--- config.mk ---
export PLATFORM = ihp-sg13g2
export DESIGN_NAME = egd_bit_aligner
export DESIGN_NICKNAME = d
export VERILOG_FILES = /design/src/rtl/egd_bit_aligner.sv
export SDC_FILE = /design/constraint.sdc
export NUM_CORES = 1
export LEC_CHECK = 0
export BUFFER_PORTS_ARGS = -buffer_cell sg13g2_buf_4
export CAP_MARGIN = 20
export CORE_MARGIN = 20
export CORE_UTILIZATION = 50
export CTS_CLUSTER_SIZE = 6
export DETAILED_ROUTE_END_ITERATION = 12
export GPL_ROUTABILITY_DRIVEN = 0
export PLACE_DENSITY = 0.68
export SYNTH_ARGS = -nofsm -noshare
export SYNTH_HDL_FRONTEND = slang
export SYNTH_SLANG_ARGS = --single-unit
--- constraint.sdc ---
create_clock -name wb_clk_i -period 2.6 [get_ports wb_clk_i]
set_input_delay 0.13 -clock wb_clk_i [delete_from_list [all_inputs] [get_ports wb_clk_i]]
set_output_delay 0.13 -clock wb_clk_i [all_outputs]
set_load 0.01 [all_outputs]
--- src/rtl/egd_bit_aligner.sv ---
// rtl/egd_bit_aligner.sv - 64-bit shift buffer presenting a 16-bit look-ahead window to the exp-Golomb decoder
module egd_bit_aligner #(
  parameter int IN_W  = 32,
  parameter int WIN_W = 16,
  parameter int BUF_W = 64,
  parameter int LEN_W = 5
) (
  input  logic             wb_clk_i,
  input  logic             wb_rst_i,
  input  logic [IN_W-1:0]  in_data,
  input  logic             in_valid,
  output logic             in_ready,
  output logic [WIN_W-1:0] win_data,
  output logic             win_valid,
  input  logic             adv_en,
  input  logic [LEN_W-1:0] adv_len,
  input  logic             align_en,
  output logic             align_busy,
  input  logic             flush,
  output logic [31:0]      bit_pos,
  output logic             adv_err
);

  localparam int CNT_W = $clog2(BUF_W + 1);

  // Buffer is MSB-aligned: the oldest unconsumed bit sits at shreg[BUF_W-1],
  // and every bit below bit_cnt is kept at zero so a new word can be OR-ed in.
  logic [BUF_W-1:0] shreg;
  logic [CNT_W-1:0] bit_cnt;
  logic             align_pend;

  logic             adv_ok;
  logic             adv_bad;
  logic             align_go;
  logic [2:0]       align_d;
  logic             accept;
  logic [CNT_W-1:0] sh;
  logic [CNT_W-1:0] cnt_s;
  logic [CNT_W-1:0] cnt_n;
  logic [BUF_W-1:0] buf_s;
  logic [BUF_W-1:0] ins;
  logic [BUF_W-1:0] buf_n;

  assign in_ready   = (bit_cnt <= CNT_W'(BUF_W - IN_W));
  assign win_valid  = (bit_cnt >= CNT_W'(WIN_W));
  assign win_data   = shreg[BUF_W-1 -: WIN_W];
  assign align_busy = align_pend;

  // Next-state datapath: consume (advance or alignment drop) first, then append the new word behind what remains.
  always_comb begin
    adv_ok   = adv_en && win_valid && (adv_len != '0) && (adv_len <= LEN_W'(WIN_W));
    adv_bad  = adv_en && !adv_ok;
    align_d  = 3'(3'd0 - bit_pos[2:0]);
    align_go = align_pend && !adv_en && (bit_cnt >= CNT_W'(8));
    sh       = '0;
    if (adv_ok) begin
      sh = CNT_W'(adv_len);
    end else if (align_go) begin
      sh = CNT_W'(align_d);
    end
    buf_s  = shreg << sh;
    cnt_s  = bit_cnt - sh;
    accept = in_valid && in_ready;
    ins    = {in_data, {(BUF_W - IN_W){1'b0}}} >> cnt_s;
    buf_n  = buf_s;
    cnt_n  = cnt_s;
    if (accept) begin
      buf_n = buf_s | ins;
      cnt_n = cnt_s + CNT_W'(IN_W);
    end
  end

  // State registers; flush behaves like reset but also arrives mid-stream from the slice parser.
  always_ff @(posedge wb_clk_i) begin
    if (wb_rst_i || flush) begin
      shreg      <= '0;
      bit_cnt    <= '0;
      bit_pos    <= '0;
      align_pend <= 1'b0;
      adv_err    <= 1'b0;
    end else begin
      shreg      <= buf_n;
      bit_cnt    <= cnt_n;
      bit_pos    <= bit_pos + 32'(sh);
      align_pend <= align_en || (align_pend && !align_go);
      adv_err    <= adv_err || adv_bad;
    end
  end

endmodule

--- ihp-sg13g2_excerpts/config.mk ---
# From ihp-sg13g2/config.mk (excerpt)
# A value set with ?= is a default, which the design's own settings replace.
export DONT_USE_CELLS += \
sg13g2_lgcp_1 \
sg13g2_sighold \
sg13g2_slgcp_1 \
sg13g2_dfrbp_2
export CORE_MARGIN ?= 17.5
export PLACE_DENSITY ?= 0.65
export MIN_ROUTING_LAYER    ?= Metal2
export MAX_ROUTING_LAYER    ?= Metal5
--- ihp-sg13g2_excerpts/tech.lef ---
# From ihp-sg13g2/lef/sg13g2_tech.lef (excerpt)
LAYER Metal2
  TYPE ROUTING ;
  DIRECTION VERTICAL ;
  PITCH 0.48 ;
  WIDTH 0.20 ;
END Metal2
LAYER Metal3
  TYPE ROUTING ;
  DIRECTION HORIZONTAL ;
  PITCH 0.42 ;
  WIDTH 0.20 ;
END Metal3
LAYER Metal4
  TYPE ROUTING ;
  DIRECTION VERTICAL ;
  PITCH 0.48 ;
  WIDTH 0.20 ;
END Metal4
LAYER Metal5
  TYPE ROUTING ;
  DIRECTION HORIZONTAL ;
  PITCH 0.42 ;
  WIDTH 0.20 ;
END Metal5
# From ihp-sg13g2/lef/sg13g2_stdcell.lef (excerpt)
SITE CoreSite
  CLASS CORE ;
  SIZE 0.48 BY 3.78 ;
END CoreSite
--- ihp-sg13g2_excerpts/setRC.tcl ---
# From ihp-sg13g2/setRC.tcl (excerpt)
# Resistance in kohm and capacitance in pF, per um of wire. Final timing uses extracted values instead.
set_layer_rc -layer Metal2 -resistance 2.53519E-03 -capacitance 1.69121E-04
set_layer_rc -layer Metal3 -resistance 1.54329E-03 -capacitance 1.82832E-04
set_layer_rc -layer Metal4 -resistance 6.31424E-04 -capacitance 1.66454E-04
set_layer_rc -layer Metal5 -resistance 6.84051E-04 -capacitance 8.57431E-05
set_wire_rc -signal -resistance 2.07259E-03 -capacitance 1.73072E-04
set_wire_rc -clock -resistance 2.48603E-03 -capacitance 1.44812E-04
--- ihp-sg13g2_excerpts/cells.lib ---
/* An excerpt, not the whole library; the values are those that the flow read. Cells: for some kinds
   of gate, the type with the most total area after synthesis of the first run. Some cells of the
   worst setup path after synthesis of the first run are included. Some of that path's arcs have
   their delay table, in full. Where several tables fit an arc's edges, the slowest sets its delay;
   tables that set no delay on this path are left out. The other tables are samples, cut to their
   first index points. Everything else is left out. */
/* ihp-sg13g2/lib/sg13g2_stdcell_typ_1p20V_25C.lib */
library (sg13g2_stdcell_typ_1p20V_25C) {
  delay_model : table_lookup;
  capacitive_load_unit (1,pf);
  leakage_power_unit : "1pW";
  time_unit : "1ns";
  voltage_unit : "1V";
  nom_temperature : 25;
  nom_voltage : 1.2;
  operating_conditions (sg13g2_stdcell_typ_1p20V_25C) {
    process : 1;
    temperature : 25;
    voltage : 1.2;
  }
  lu_table_template (TIMING_DELAY_7x7ds1) {
    variable_1 : input_net_transition;
    variable_2 : total_output_net_capacitance;
  }
  power_lut_template (passive_POWER_7x1ds1) {
    variable_1 : input_transition_time;
  }
  cell (sg13g2_a221oi_1) {
    area : 14.5152;
    pin (Y) {
      direction : "output";
      function : "!((A1*A2)+(B1*B2)+C1)";
      timing () {
        related_pin : "A2";
        timing_sense : negative_unate;
        timing_type : combinational;
        when : "(A1 * B1 * !B2 * !C1)";
        cell_rise (TIMING_DELAY_7x7ds1) {
          index_1 ("0.0186, 0.0966, 0.174, 0.3294, 0.6408, 1.263, 2.5074");
          index_2 ("0.001, 0.0234, 0.039, 0.0648, 0.108, 0.18, 0.3");
          values ( \
            "0.118621, 0.318279, 0.455509, 0.682144, 1.06126, 1.69295, 2.74547", \
            "0.148888, 0.349803, 0.48724, 0.714417, 1.09371, 1.72585, 2.77782", \
            "0.16945, 0.373222, 0.510878, 0.738071, 1.11769, 1.74922, 2.80309", \
            "0.200227, 0.415539, 0.554807, 0.782205, 1.16219, 1.79458, 2.84683", \
            "0.241427, 0.486626, 0.633852, 0.867223, 1.24912, 1.88153, 2.93511", \
            "0.2868, 0.592015, 0.759565, 1.01333, 1.41199, 2.05194, 3.10514", \
            "0.339234, 0.742133, 0.949066, 1.24206, 1.68704, 2.36914, 3.44898" \
          );
        }
      }
    }
    pin (A1) {
      direction : "input";
      capacitance : 0.00296655;
      rise_capacitance : 0.00294125;
      fall_capacitance : 0.00299185;
    }
    pin (A2) {
      direction : "input";
      capacitance : 0.00300247;
      rise_capacitance : 0.00305076;
      fall_capacitance : 0.00295419;
    }
    pin (B1) {
      direction : "input";
      capacitance : 0.00292453;
      rise_capacitance : 0.00291621;
      fall_capacitance : 0.00293285;
    }
    pin (B2) {
      direction : "input";
      capacitance : 0.00302059;
      rise_capacitance : 0.00308525;
      fall_capacitance : 0.00295594;
    }
    pin (C1) {
      direction : "input";
      capacitance : 0.0028559;
      rise_capacitance : 0.00293337;
      fall_capacitance : 0.00277843;
    }
  }
  cell (sg13g2_and3_1) {
    area : 12.7008;
    pin (X) {
      direction : "output";
      function : "(A*B*C)";
      timing () {
        related_pin : "A";
        timing_sense : positive_unate;
        timing_type : combinational;
        cell_fall (TIMING_DELAY_7x7ds1) {
          index_1 ("0.0186, 0.0966, 0.174, 0.3294, 0.6408, 1.263, 2.5074");
          index_2 ("0.001, 0.0234, 0.039, 0.0648, 0.108, 0.18, 0.3");
          values ( \
            "0.0603311, 0.11736, 0.152359, 0.209954, 0.305861, 0.465554, 0.731839", \
            "0.0950463, 0.153547, 0.18865, 0.246168, 0.342223, 0.501956, 0.768754", \
            "0.117302, 0.177467, 0.212699, 0.270265, 0.366204, 0.526106, 0.792165", \
            "0.148083, 0.212674, 0.248002, 0.305694, 0.401699, 0.561547, 0.82798", \
            "0.188985, 0.262033, 0.298036, 0.355207, 0.450967, 0.610199, 0.876677", \
            "0.238122, 0.325056, 0.362373, 0.420243, 0.516256, 0.675306, 0.940994", \
            "0.29496, 0.403625, 0.446033, 0.507632, 0.604822, 0.764567, 1.03049" \
          );
        }
      }
    }
    pin (A) {
      direction : "input";
      capacitance : 0.00253572;
      rise_capacitance : 0.0025286;
      fall_capacitance : 0.00254283;
    }
    pin (B) {
      direction : "input";
      capacitance : 0.00251441;
      rise_capacitance : 0.00255653;
      fall_capacitance : 0.00247229;
    }
    pin (C) {
      direction : "input";
      capacitance : 0.00252248;
      rise_capacitance : 0.00257661;
      fall_capacitance : 0.00246835;
    }
  }
  cell (sg13g2_dfrbpq_1) {
    area : 48.9888;
    cell_leakage_power : 510.516;
    pin (Q) {
      direction : "output";
      function : "IQ";
    }
    pin (CLK) {
      direction : "input";
      capacitance : 0.00276968;
      rise_capacitance : 0.00296935;
      fall_capacitance : 0.00253673;
      internal_power () {
        rise_power (passive_POWER_7x1ds1) {
          index_1 ("0.0186, 0.0966, 0.174");
          values ( \
            "0.0110468, 0.0106605, 0.0106869" \
          );
        }
      }
    }
    pin (D) {
      direction : "input";
      capacitance : 0.00141962;
      rise_capacitance : 0.00140953;
      fall_capacitance : 0.00142972;
    }
    pin (RESET_B) {
      direction : "input";
      capacitance : 0.00508666;
      rise_capacitance : 0.00509659;
      fall_capacitance : 0.00507838;
    }
    ff (IQ,IQN) {
      clear : "RESET_B'";
      clocked_on : "CLK";
      next_state : "D";
    }
  }
  cell (sg13g2_mux4_1) {
    area : 38.1024;
    cell_leakage_power : 464.975;
    pin (X) {
      direction : "output";
      function : "(A0*(!S0*!S1))+(A1*(S0*!S1))+(A2*(!S0*S1))+(A3*(S0*S1))";
    }
    pin (A0) {
      direction : "input";
      capacitance : 0.0027824;
      rise_capacitance : 0.00282588;
      fall_capacitance : 0.00273892;
    }
    pin (A1) {
      direction : "input";
      capacitance : 0.00275974;
      rise_capacitance : 0.00280055;
      fall_capacitance : 0.00271894;
    }
    pin (A2) {
      direction : "input";
      capacitance : 0.00278105;
      rise_capacitance : 0.0028228;
      fall_capacitance : 0.0027393;
    }
    pin (A3) {
      direction : "input";
      capacitance : 0.00284281;
      rise_capacitance : 0.00288339;
      fall_capacitance : 0.00280222;
    }
    pin (S0) {
      direction : "input";
      capacitance : 0.00824878;
      rise_capacitance : 0.00983066;
      fall_capacitance : 0.0066669;
    }
    pin (S1) {
      direction : "input";
      capacitance : 0.00501805;
      rise_capacitance : 0.0050733;
      fall_capacitance : 0.0049628;
    }
  }
  cell (sg13g2_nor2_1) {
    area : 7.2576;
    cell_leakage_power : 82.9235;
    pin (Y) {
      direction : "output";
      function : "!(A+B)";
    }
    pin (A) {
      direction : "input";
      capacitance : 0.00304068;
      rise_capacitance : 0.00301218;
      fall_capacitance : 0.00306918;
    }
    pin (B) {
      direction : "input";
      capacitance : 0.00291906;
      rise_capacitance : 0.00299277;
      fall_capacitance : 0.00284534;
    }
  }
  cell (sg13g2_o21ai_1) {
    area : 9.072;
    cell_leakage_power : 126.64;
    pin (Y) {
      direction : "output";
      function : "!((A1+A2)*B1)";
    }
    pin (A1) {
      direction : "input";
      capacitance : 0.00337155;
      rise_capacitance : 0.00346418;
      fall_capacitance : 0.00327892;
    }
    pin (A2) {
      direction : "input";
      capacitance : 0.0033406;
      rise_capacitance : 0.00352754;
      fall_capacitance : 0.00315366;
    }
    pin (B1) {
      direction : "input";
      capacitance : 0.00320963;
      rise_capacitance : 0.00329962;
      fall_capacitance : 0.00311964;
    }
  }
}
After elaboration in Yosys (flattened, before gate mapping)
Index checks and enable logic that the tools add are counted.
{ "word_totals": {"latchBits": 0, "memories": 0, "register_bits": 105, "wordCells": 35, "input_bits": 43, "romBits": 0, "output_inout_bits": 52, "ram_bits": 0} }
{ "classes": {"n_reduce_logical": 15, "order_cmp": 4, "div": 0, "shifts": 2, "muxes": 4, "n_mul": 0, "n_eq_ne": 0, "n_bitwise": 1, "addsub": 4} }
{ "op_table": {"columns": ["operator", "count"], "rows": [
  ["$mux 64", 1],
  ["$or 64x64->64", 1],
  ["$shl 64x7->64", 1],
  ["$shr 64x7->64", 1],
  ["$add 32x7->32", 1],
  ["$logic_and 1x1->1", 8],
  ["$add 7x6->7 const B", 1],
  ["$ge 7x4->1 const B", 1],
  ["$ge 7x5->1 const B", 1],
  ["$le 7x6->1 const B", 1],
  ["$mux 7", 1],
  ["$sub 7x7->7", 1],
  ["$le 5x5->1 const B", 1],
  ["$mux 5", 1],
  ["$reduce_bool 5->1", 1],
  ["$logic_not 1->1", 3],
  ["$logic_or 1x1->1", 3],
  ["$mux 3", 1],
  ["$sub 1x3->3 const A", 1]
]} }

Logic depth before layout (Yosys ltp)
Gate-level depths: netlist of the first run.
{ "depth": {"word_depth": 9, "depth_mapped": 16, "mapped_depth_nobuf": 10} }

Worst setup path after synthesis of the first run
No wires, ideal clock.
{ "synth_path": {"path_type": "reg2reg", "startpoint": "register bit_cnt[5]", "endpoint": "register shreg[44]", "synth_period_minus_slack_ns": 1.972, "slack_ns": 0.628, "arrival_time_ns": 1.847, "t_required_ns": 2.475, "stages_incl_launch_ff": 16, "path_buffers": 6, "setup_time_ns": 0.125, "cell_sequence": "dfrbpq_1 buf_8 or4_1 buf_4 and3_1 buf_1 o21ai_1 buf_4 a21oi_1 nor2_1 buf_4 buf_8 mux4_1 mux2_1 a221oi_1 o21ai_1"} }
{ "synth_via": {"elab_chain_len": 9, "word_cells_on_any_way": 15, "classes_between": "1 x add/sub; 3 x order compare; 2 x shift; 3 x mux; 1 x bitwise; 5 x reduce/logical"} }
{ "synth_rtl": {"columns": ["item", "line_no", "text"], "rows": [
  ["start: declaration", "29", "logic [CNT_W-1:0] bit_cnt;"],
  ["start signal: assignment", "83", "bit_cnt <= cnt_n;"],
  ["$ge 7x5->1", "45", "assign win_valid = (bit_cnt >= CNT_W'(WIN_W));"],
  ["$logic_and 1x1->1 (3 in series)", "51", "adv_ok = adv_en && win_valid && (adv_len != '0) && (adv_len <= LEN_W'(WIN_W));"],
  ["$mux 5", "56", "if (adv_ok) begin"],
  ["$sub 7x7->7", "62", "cnt_s = bit_cnt - sh;"],
  ["$shr 64x7->64", "64", "ins = {in_data, {(BUF_W - IN_W){1'b0}}} >> cnt_s;"],
  ["$or 64x64->64", "68", "buf_n = buf_s | ins;"],
  ["$mux 64 *", "67", "if (accept) begin"],
  ["end signal: assignment", "82", "shreg <= buf_n;"],
  ["end: declaration", "28", "logic [BUF_W-1:0] shreg;"]
]} }
Every way passes the cells marked *; elsewhere a longest branch is shown, timed or not.
A chain may end at the register's enable or synchronous reset.

Final worst setup path of the first run
{ "layout_path": {"startpoint": "register bit_pos[0]", "endpoint": "register shreg[39]"} }
{ "layout_via": {"elab_chain_len": 7, "word_cells_on_any_way": 8, "classes_between": "2 x add/sub; 2 x shift; 3 x mux; 1 x bitwise"} }
{ "layout_rtl": {"columns": ["item", "line_no", "text"], "rows": [
  ["start: declaration", "20", "output logic [31:0] bit_pos,"],
  ["start signal: assignment", "84", "bit_pos <= bit_pos + 32'(sh);"],
  ["$sub 1x3->3 *", "53", "align_d = 3'(3'd0 - bit_pos[2:0]);"],
  ["$mux 3 *", "58", "end else if (align_go) begin"],
  ["$mux 5 *", "56", null],
  ["$sub 7x7->7", "62", null],
  ["$shr 64x7->64", "64", null],
  ["$or 64x64->64", "68", null],
  ["$mux 64 *", "67", null]
]} }
Marked as above.

Use of the excerpt's cells after synthesis of the first run
{ "synth_cells_by_type": {"columns": ["cell", "count", "total_area_um2"], "rows": [
  ["dfrbpq_1", 105, 5143.8],
  ["mux4_1", 96, 3657.8],
  ["nor2_1", 119, 863.7],
  ["o21ai_1", 85, 771.1],
  ["a221oi_1", 27, 391.9],
  ["and3_1", 12, 152.4],
  ["other types (31)", 813, 9389.9],
  ["total", 1257, 20370.6]
]} }

Slew, load and delay along the worst setup path after synthesis of the first run
No wires, ideal clock.
{ "synth_path_start": {"path_type": "reg2reg", "launch_clock_arrival_ns": 0.0000} }
{ "synth_arcs": {"columns": ["cell", "arc", "edge_in_out", "input_transition_ns", "fanout", "output_load_pF", "arc_delay_ns"], "rows": [
  ["dfrbpq_1", "CLK -> Q", "rise -> fall", 0.0000, 1, 0.0084, 0.1635],
  ["buf_8", "A -> X", "fall -> fall", 0.0358, 9, 0.0288, 0.0810],
  ["or4_1", "A -> X", "fall -> fall", 0.0269, 1, 0.0036, 0.1990],
  ["buf_4", "A -> X", "fall -> fall", 0.0438, 8, 0.0213, 0.0887],
  ["and3_1", "A -> X", "fall -> fall", 0.0319, 1, 0.0022, 0.0694],
  ["buf_1", "A -> X", "fall -> fall", 0.0211, 3, 0.0091, 0.0737],
  ["o21ai_1", "A2 -> Y", "fall -> rise", 0.0379, 1, 0.0039, 0.0861],
  ["buf_4", "A -> X", "rise -> rise", 0.0773, 9, 0.0274, 0.1241],
  ["a21oi_1", "A1 -> Y", "rise -> fall", 0.0462, 3, 0.0086, 0.0834],
  ["nor2_1", "B -> Y", "fall -> rise", 0.0730, 1, 0.0039, 0.0694],
  ["buf_4", "A -> X", "rise -> rise", 0.0607, 4, 0.0311, 0.1182],
  ["buf_8", "A -> X", "rise -> rise", 0.0491, 10, 0.0840, 0.1033],
  ["mux4_1", "S0 -> X", "rise -> fall", 0.0555, 2, 0.0056, 0.2301],
  ["mux2_1", "A1 -> X", "fall -> fall", 0.0464, 3, 0.0089, 0.1346],
  ["a221oi_1", "A2 -> Y", "fall -> rise", 0.0522, 1, 0.0035, 0.1542],
  ["o21ai_1", "A2 -> Y", "rise -> fall", 0.1171, 1, 0.0014, 0.0680]
]} }
{ "synth_capture": {"arrival_time_ns": 1.8468, "t_required_ns": 2.4745, "slack_ns": 0.6278} }

==> results of run 1 <==
## where the power goes
group	total [uW]	switching [uW]	internal, uW
clock	1470	536	930
sequential	2330	50.4	2280
combinational	1100	581	517
## through the flow
stage / utilization / setup WS (ns) / TNS (ns) / cell area, um^2
after floorplan: - / 0.628 / 0 / 21100
after global placement: 0.563 / 0.146 / 0 / 22300
after detailed placement: 0.563 / 0.0763 / 0 / 22300
after CTS: 0.583 / 0.0722 / 0 / 23100
after global routing: 0.584 / -0.0234 / -0.0342 / 23200
final: 0.584 / 0.148 / 0 / 23200
## cells by family (layout without fill, tap and decap cells)
kind of cell | after synthesis | in the layout
xor+xnor | 35 | 35
buf+inv | 203 | 324
compound gates | 202 | 202
flops | 105 | 105
other cells | 1 | 105
simple gates | 453 | 453
mux | 258 | 258
## registers in the layout, summed over array words and instances (netlist names)
name	cells
shreg	64
bit_pos	32
bit_cnt	7
adv_err	1
align_busy	1
## layout make-up
cell class                      count  area (um^2)  share of cell area
Clock buffer                       17          749              0.0324
Sequential cell                   105         5140               0.222
Tie cell                          105          762              0.0329
Clock inverter                      7         38.1             0.00165
Inverter                           29          163             0.00705
Timing Repair Buffer              271         3030               0.131
Multi-Input combinational cell    948        13300               0.573
## metal layers
metal	track usage	share of wire	wire length, um
Metal4	0.0126	0.081	4230
Metal2	0.275	0.46	24100
Metal5	0.00113	0.0060	315
Metal3	0.190	0.45	23700
## placed cells by master, fill, tap and decap left out, types with 5 or more instances in the layout
| cell | count |
|---|---|
| or2_1 | 16 |
| buf_4 | 95 |
| o21ai_1 | 85 |
| mux4_1 | 96 |
| mux2_1 | 162 |
| xor2_1 | 16 |
| and3_1 | 12 |
| nor2_1 | 118 |
| inv_1 | 35 |
| a221oi_1 | 27 |
| and2_1 | 25 |
| nand3_1 | 60 |
| buf_16 | 16 |
| a21o_1 | 16 |
| buf_8 | 21 |
| nor3_1 | 30 |
| buf_2 | 23 |
| nand4_1 | 23 |
| and4_1 | 9 |
| nor4_1 | 5 |
| dfrbpq_1 | 105 |
| nand2b_1 | 17 |
| tiehi | 105 |
| xnor2_1 | 19 |
| buf_1 | 132 |
| a21oi_1 | 32 |
| nand2_1 | 98 |
| a22oi_1 | 39 |
| nand3b_1 | 9 |
| or3_1 | 12 |
## worst paths after layout
check / end / slack, ns / cells after the start
min reg2reg: adv_err$_SDFF_PP0_ / 0.31 / 2
min: adv_err$_SDFF_PP0_ / 0.03 / 3
max: shreg[39]$_SDFF_PP0_ / 0.15 / 13
max reg2reg: shreg[39]$_SDFF_PP0_ / 0.15 / 13
## critical path: cells and delay by family (launching register included)
family,cells,cell delay [ns]
compound gates,1,0.08
buf+inv,4,0.53
flops,1,0.26
mux,4,0.81
simple gates,4,0.60
## what timing repair did
action | CTS | global route
gates resized for setup | 0 | 3
hold endpoints to repair | 1 | 0
setup buffers | 0 | 2
hold buffers | 1 | 0
setup endpoints to repair | 0 | 27
==> results.md, run 1 <==
* Main flop type after synthesis: dfrbpq_1
* Dominant cell type by area after synthesis: dfrbpq_1
* Yosys top cell area share at 0.253
* Pwr Total at 4890 uW
* N_diodes at 0
* DIE HEIGHT at 242 um
* Largest net degree at the start of global routing at 17
* Max-fanout violation count at 1
* Synth cell count leaders: 162 x mux2_1, 119 x nor2_1, 105 x dfrbpq_1
* TAP cells at 0
* CTS buffer count at 17
* Simple-gate share of the synthesized area at 0.198
* Grt total ovfl at 0
* Via/cell ratio at 7.15
* Leak at 1.17 uW
* Unrepaired setup endpoints after global routing: true
* Compound-Gate Fraction of Synth Area at 0.104
* Max Fclk at 408 MHz
* Final hold vios at 0
* Reg-to-Reg Start: bit_pos[0]$_SDFF_PP0_
* Syn Std Cell Area at 0.0204 mm^2
* Placed Cells at 1455
* Root Driver: buf_8
* Crit path DAT at 2.60 ns
* Num rows at 52
* Antenna Nets Post-Route at 0
* Worst path required time at 2.75 ns
* Cells along the critical path: buf_1, nand3b_1, nand2b_1, nand2_1, buf_8, buf_8, buf_2, mux4_1, mux2_1, mux2_1, mux2_1, a22oi_1, nand2_1
* Startpoint types: flop
* Clk_skew at 0.00553 ns
* Clock sinks at 105
* Avg Inst Size Synth at 16.2 um^2
* Synth cell types at 37
* # DRC at 0
* Slew @ Worst Pin at 0.756 ns
* Worst setup EP type: flop
* First-pass GRT wire length at 77.9 mm
* XOR/XNOR share of the synthesized area at 0.0249
* Area Growth Syn to Fin at 13.7%
* Most frequent CP cell: mux2_1
* Most frequent cell after synthesis: mux2_1
* Total wire length at 52.4 mm
* Multiplexer area fraction after synthesis at 0.324
* Max Cap Viol at 0
* Failing checks: fanout limit
* Synth area leaders: dfrbpq_1 25%, mux4_1 18%, mux2_1 14%
* Drt first pass iters at 5
* Slew headroom at 0.698
* Hold Crit Class: input pin to flop
* First-iteration detailed-routing DRC count at 829
* I/O pin cnt at 95
* Hold WS at 0.0334 ns
* Fin cells at 1482
* Worst setup path category: flop to flop
* VDD IR max at 15.6 mV
* Vias in the first global route at 10800
* Chip width at 242 um
* Nets at 1520
* Worst path slowest cell: mux4_1
* CP Max Fanout at 8
* CTS H-tree depth at 4
* Layout cell share with drive strength beyond 1 at 0.116
* Hold_sp: adv_en
* IO buf count at 94
* Worst Setup SP: bit_pos[0]$_SDFF_PP0_
* Sequential share of the synthesized area at 0.253
* Worst-case clock buffer depth at 2
* Setup-failing EPs final at 0
* Core area at 0.0396 mm^2
* Hpwl dp at 43.3 mm
* Final min period at 2.45 ns
* Initial core utilization at 0.514
* Die area at 0.0585 mm^2
* Vias at 10600
* Clock latency on the worst-skew pair at 0.30 ns
* Max-slew violation count at 0
* Initial antenna violation count at 0
* GRT Overall Usage at 0.117
* # fillers at 2122
* Number of warnings issued by yosys at 1
* DR WL/cell at 35.3 um
* Power per standard cell area at 211 mW/mm^2
* Post-Syn Instances at 1257
* Post-synthesis register bit count at 105
* Critical Path Max Stage Delay at 0.32 ns
* Status: complete, but fails checks
* Combinational family with the most area after synthesis: multiplexers
* Worst-path clk slew at 0.03 ns
* CTS tree: built
* Tcrit/Tclk final at 0.943
(Power assumes the default switching activity.)
==> run 2, diff against run 1 <==
Settings changed: BUFFER_PORTS_ARGS -buffer_cell sg13g2_buf_4 to -buffer_cell sg13g2_buf_1.
==> results.md, run 2 (synthesized netlist as in run 1, its figures left out) <==
* # DRC at 0
* Final instance area at 0.0223 mm^2
* Max-fanout violation count at 1
* Initial antenna violation count at 0
* Worst path slowest cell: nand2_1
* Metal2 wire length at 24.1 mm
* CTS H-tree depth at 4
* Failing checks: fanout limit
* Hpwl dp at 42.9 mm
* Setup-failing EPs final at 0
* Total wire length at 52.0 mm
* Slew @ Worst Pin at 0.506 ns
* Critical Path Max Stage Delay at 0.34 ns
* Drt first pass iters at 4
* Power per standard cell area at 218 mW/mm^2
* Worst path required time at 2.78 ns
* FF+latch area at 0.00514 mm^2
* CTS tree: built
* Clock latency on the worst-skew pair at 0.31 ns
* Core area at 0.0396 mm^2
* Internal at 3680 uW
* Layout cell share with drive strength beyond 1 at 0.0510
* Comb pwr share at 0.219
* Max Fclk at 403 MHz
* Worst-path clk slew at 0.03 ns
* Max-slew violation count at 0
* Crit path DAT at 2.67 ns
* Status: complete, but fails checks
* Die area at 0.0585 mm^2
* Metal3 wire length at 23.3 mm
* Setup TNS at 0 ns
* IO buf count at 94
* Clock sinks at 105
* Area Growth Syn to Fin at 9.33%
* Clk_skew at 0.0134 ns
* CP Max Fanout at 8
* Initial core utilization at 0.514
* Root Driver: buf_8
* N_diodes at 0
* GRT Overall Usage at 0.116
* Hold Crit Class: input pin to flop
* Leak at 1.20 uW
* Via/cell ratio at 7.20
* Clock share of power at 0.301
* Final hold vios at 0
* Most frequent CP cell: o21ai_1
* DIE HEIGHT at 242 um
* Largest net degree at the start of global routing at 17
* Final min period at 2.48 ns
* Chip width at 242 um
* I/O pin cnt at 95
* Sw power at 1160 uW
* Switch share at 0.240
* # fillers at 2160
* Largest Register: shreg
* Nets at 1510
* Slew headroom at 0.798
* DR WL/cell at 35.3 um
* Commonest non-fill, non-tap cells in the layout: 219 x buf_1, 162 x mux2_1, 117 x nor2_1
* Top flop regs: shreg x64, bit_pos x32, bit_cnt x7
* Max FFs per register at 64
* Most common cell after layout, fill and taps aside: buf_1
* TAP cells at 0
* VDD IR max at 5.68 mV
* First-pass GRT wire length at 77.3 mm
* Routed Metal4 length at 4.35 mm
* CTS buffer count at 17
* Area of the multi-input gates at 0.0133 mm^2
* Max Cap Viol at 0
* Startpoint types: flop
* Vias at 10600
* First-iteration detailed-routing DRC count at 857
* Worst-case clock buffer depth at 2
* Post-DP Area at 0.0214 mm^2
* Tcrit/Tclk final at 0.956
* Cells along the critical path: nor3_2, buf_2, inv_4, nand2b_1, a21oi_1, o21ai_1, nand2_1, mux4_1, mux2_1, a221oi_1, o21ai_1
* Worst setup path category: flop to flop
* Unrepaired setup endpoints after global routing: false
* Vias in the first global route at 10600
* Grt total ovfl at 0
* Reg power frac at 0.480
* Num rows at 52
* Worst setup EP type: flop
* Antenna Nets Post-Route at 0
[run 2: layer usage]
metal / part of all wire / up-vias / track usage
Metal1: - / 5083 / -
Metal2: 0.46 / 4962 / 0.276
Metal3: 0.45 / 525 / 0.188
Metal4: 0.084 / 31 / 0.0119
Metal5: 0.0037 / - / 0
[run 2: cell type report]
class | count | share of cell area
multi-input combinational | 948 | 0.595
clock buffer | 17 | 0.0336
tie | 105 | 0.0342
sequential | 105 | 0.231
clock inverter | 7 | 0.00171
timing repair buffer | 261 | 0.0969
inverter | 29 | 0.00733
[run 2: path summary, 6_finish.rpt]
| check | start | endpoint | slack, ns | depth (start not counted) |
|---|---|---|---|---|
| worst max-delay path | bit_cnt[6]$_SDFF_PP0_ | shreg[44]$_SDFF_PP0_ | 0.12 | 11 |
| worst min-delay path | in_valid | bit_cnt[5]$_SDFF_PP0_ | 0.14 | 4 |
| worst max register to register | bit_cnt[6]$_SDFF_PP0_ | shreg[44]$_SDFF_PP0_ | 0.12 | 11 |
| worst min register to register | adv_err$_SDFF_PP0_ | adv_err$_SDFF_PP0_ | 0.29 | 2 |
[run 2: metrics by stage]
stage	hold WS [ns]	worst slack, ns	power (uW)	util	std cells
after floorplan	0.225	0.628	3120	-	1361
after global placement	0.280	0.0656	3350	0.540	1440
after detailed placement	0.285	0.0121	3360	0.540	1440
after CTS	0.117	0.00706	4830	0.560	1467
after global routing	0.151	0.00345	5000	0.562	1472
final	0.142	0.116	4850	0.562	1472
[run 2: timing repair]
item / 4_1_cts / 5_1_grt
hold endpoints to repair: 1 / 0
setup endpoints to repair: 1 / 56
resized for setup: 0 / 5
hold buffers: 1 / 0
setup buffers: 2 / 5
pin swaps: 1 / 3
[run 2: critical path: cells and delay by family, from the launching register on]
family          cells  cell delay (ns)
mux                 2             0.50
flops               1             0.23
compound gates      4             0.76
buf+inv             2             0.20
simple gates        3             0.67
[run 2: power by group through the flow]
stage	Combinational (uW)	Clock (uW)	Sequential, uW
3_3_place_gp	1010	0	2340
6_report	1060	1460	2330
5_1_grt	1120	1550	2330
2_1_floorplan	797	0	2320
4_1_cts	1020	1480	2320
3_5_place_dp	1010	0	2350
==> run 3, diff against run 2 <==
Settings changed: CELL_PAD_IN_SITES_DETAIL_PLACEMENT from default to 1, CELL_PAD_IN_SITES_GLOBAL_PLACEMENT from default to 1, PLACE_DENSITY 0.68 to 0.82.
==> results.md, run 3 (synthesized netlist as in run 1, its figures left out) <==
* Max FFs per register at 64
* Layout cell share with drive strength beyond 1 at 0.0556
* First-iteration detailed-routing DRC count at 933
* Total wire length at 56.6 mm
* Failing checks: fanout limit
* Worst path slowest cell: dfrbpq_1
* CP delay by family, top: multiplexers
* Via/cell ratio at 7.26
* Root Driver: buf_8
* Unrepaired setup endpoints after global routing: false
* Antenna Nets Post-Route at 0
* IO buf count at 94
* Power per standard cell area at 217 mW/mm^2
* Crit path DAT at 2.65 ns
* Initial core utilization at 0.514
* Setup-failing EPs final at 0
* Hold depth at 4
* Status: complete, but fails checks
* Cells along the critical path: nand3b_1, nand2b_2, nand2_1, buf_8, buf_4, buf_8, buf_2, buf_8, mux4_1, mux2_1, mux2_1, mux2_1, a22oi_1, nand2_1
* Final hold vios at 0
* GRT Overall Usage at 0.125
* CP Depth at 14
* Setup slack at placement at -0.0537 ns
* Clock sinks at 105
* Worst reg2reg endpoint: shreg[40]$_SDFF_PP0_
* Clock share of power at 0.297
* Reg power frac at 0.477
* Num rows at 52
* Max Cap Viol at 0
* Setup WS post-layout at 0.121 ns
* Fin cells at 1493
* Core area at 0.0396 mm^2
* Area Growth Syn to Fin at 10.7%
* Initial antenna violation count at 0
* Worst Reg-to-Reg Cells at 14
* N_diodes at 0
* Hold Crit Class: input pin to flop
* VDD IR max at 3.51 mV
* Hold_sp: in_valid
* Placed Cells at 1462
* Worst Path Buf+Inv at 5
* Chip width at 242 um
* Drt first pass iters at 5
* Final min period at 2.48 ns
* Grt total ovfl at 0
* Clk_skew at 0.00988 ns
* Slew headroom at 0.779
* Slew @ Worst Pin at 0.554 ns
* DIE HEIGHT at 242 um
* Top flop regs: shreg x64, bit_pos x32, bit_cnt x7
* TAP cells at 0
* Setup TNS at 0 ns
* Max-fanout violation count at 1
* R2R setup slack at 0.12 ns
* Reg-to-Reg Start: bit_pos[0]$_SDFF_PP0_
* Vias in the first global route at 10900
* Switch share at 0.245
* Worst setup EP type: flop
* Hpwl dp at 45.8 mm
* Most common cell after layout, fill and taps aside: buf_1
* Max-slew violation count at 0
* CTS H-tree depth at 4
* Clock latency on the worst-skew pair at 0.31 ns
* Commonest non-fill, non-tap cells in the layout: 233 x buf_1, 162 x mux2_1, 118 x nor2_1
* I/O pin cnt at 95
* Nets at 1531
* Worst setup path category: flop to flop
* Leak at 1.03 uW
* DR WL/cell at 37.9 um
* Largest net degree at the start of global routing at 17
* Sw power at 1200 uW
* CTS buffer count at 17
* Max Fclk at 403 MHz
* Vias at 10800
* CP Max Fanout at 8
* Internal at 3690 uW
* First-pass GRT wire length at 83.7 mm
* Startpoint types: flop
* Die area at 0.0585 mm^2
* Worst-case clock buffer depth at 2
* Worst path required time at 2.77 ns
* Worst-path clk slew at 0.03 ns
* Tcrit/Tclk final at 0.953
* Critical Path Max Stage Delay at 0.27 ns
* Comb pwr share at 0.226
* CTS tree: built
* Largest Register: shreg
* # DRC at 0
* Worst Hold End: bit_cnt[5]$_SDFF_PP0_
run 3: cell count changes in the layout (fill, tap and decap cells not counted), moves of 2 or more:
cell      delta
buf_1       +14
buf_4        -4
buf_2        +2
buf_8        +9
nand2b_2     +2
nand2b_1     -2
run 3: routing by layer:
metal,track usage,wire (um)
Metal5,0,198
Metal2,0.315,28100
Metal3,0.195,24800
Metal4,0.00538,3470
run 3: final cells by class:
class	count	area (um^2)
inverter	29	163
clock buffer	17	749
multi-input combinational	948	13300
tie	105	762
timing repair buffer	282	2430
sequential	105	5140
fill	2723	17100
clock inverter	7	38.1
run 3: power groups by stage:
stage	Combinational, uW	Clock [uW]	Sequential (uW)
after floorplan	797	0	2320
after global placement	1030	0	2350
after detailed placement	1050	0	2350
after CTS	1060	1460	2330
after global routing	1170	1520	2340
final	1110	1450	2330
run 3: metrics by stage:
step | hold slack (ns) | cell area, um^2 | power (uW) | util
floorplan | 0.225 | 21100 | 3120 | -
global placement | 0.278 | 21700 | 3380 | 0.547
detailed placement | 0.284 | 21700 | 3400 | 0.547
CTS | 0.131 | 22500 | 4860 | 0.567
global route | 0.171 | 22600 | 5020 | 0.569
finish | 0.164 | 22600 | 4890 | 0.569
run 3: worst max path at each step:
stage | startpoint | end | slack [ns]
6_report | bit_pos[0]$_SDFF_PP0_ | shreg[40]$_SDFF_PP0_ | 0.12
5_1_grt | bit_pos[0]$_SDFF_PP0_ | shreg[40]$_SDFF_PP0_ | 0.0009
4_1_cts | bit_cnt[6]$_SDFF_PP0_ | shreg[40]$_SDFF_PP0_ | 0.05
3_5_place_dp | adv_en | shreg[41]$_SDFF_PP0_ | -0.05
3_3_place_gp | align_busy$_SDFF_PP0_ | shreg[55]$_SDFF_PP0_ | 0.19
2_1_floorplan | bit_cnt[5]$_SDFF_PP0_ | shreg[44]$_SDFF_PP0_ | 0.63
run 3: worst reg2reg max path: stages, from the launching register on:
cell	delay, ns
dfrbpq_1	0.27
nand3b_1	0.19
nand2b_2	0.19
nand2_1	0.08
buf_8	0.11
buf_4	0.14
buf_8	0.09
buf_2	0.18
buf_8	0.12
mux4_1	0.27
mux2_1	0.16
mux2_1	0.19
mux2_1	0.16
a22oi_1	0.12
nand2_1	0.08
run 3: repair_timing:
action	in CTS	in global routing
setup buffers	0	6
resized for setup	1	4
endpoints found under the setup margin	6	32
hold buffers	1	0
endpoints found under the hold margin	1	0
pin swaps	0	4
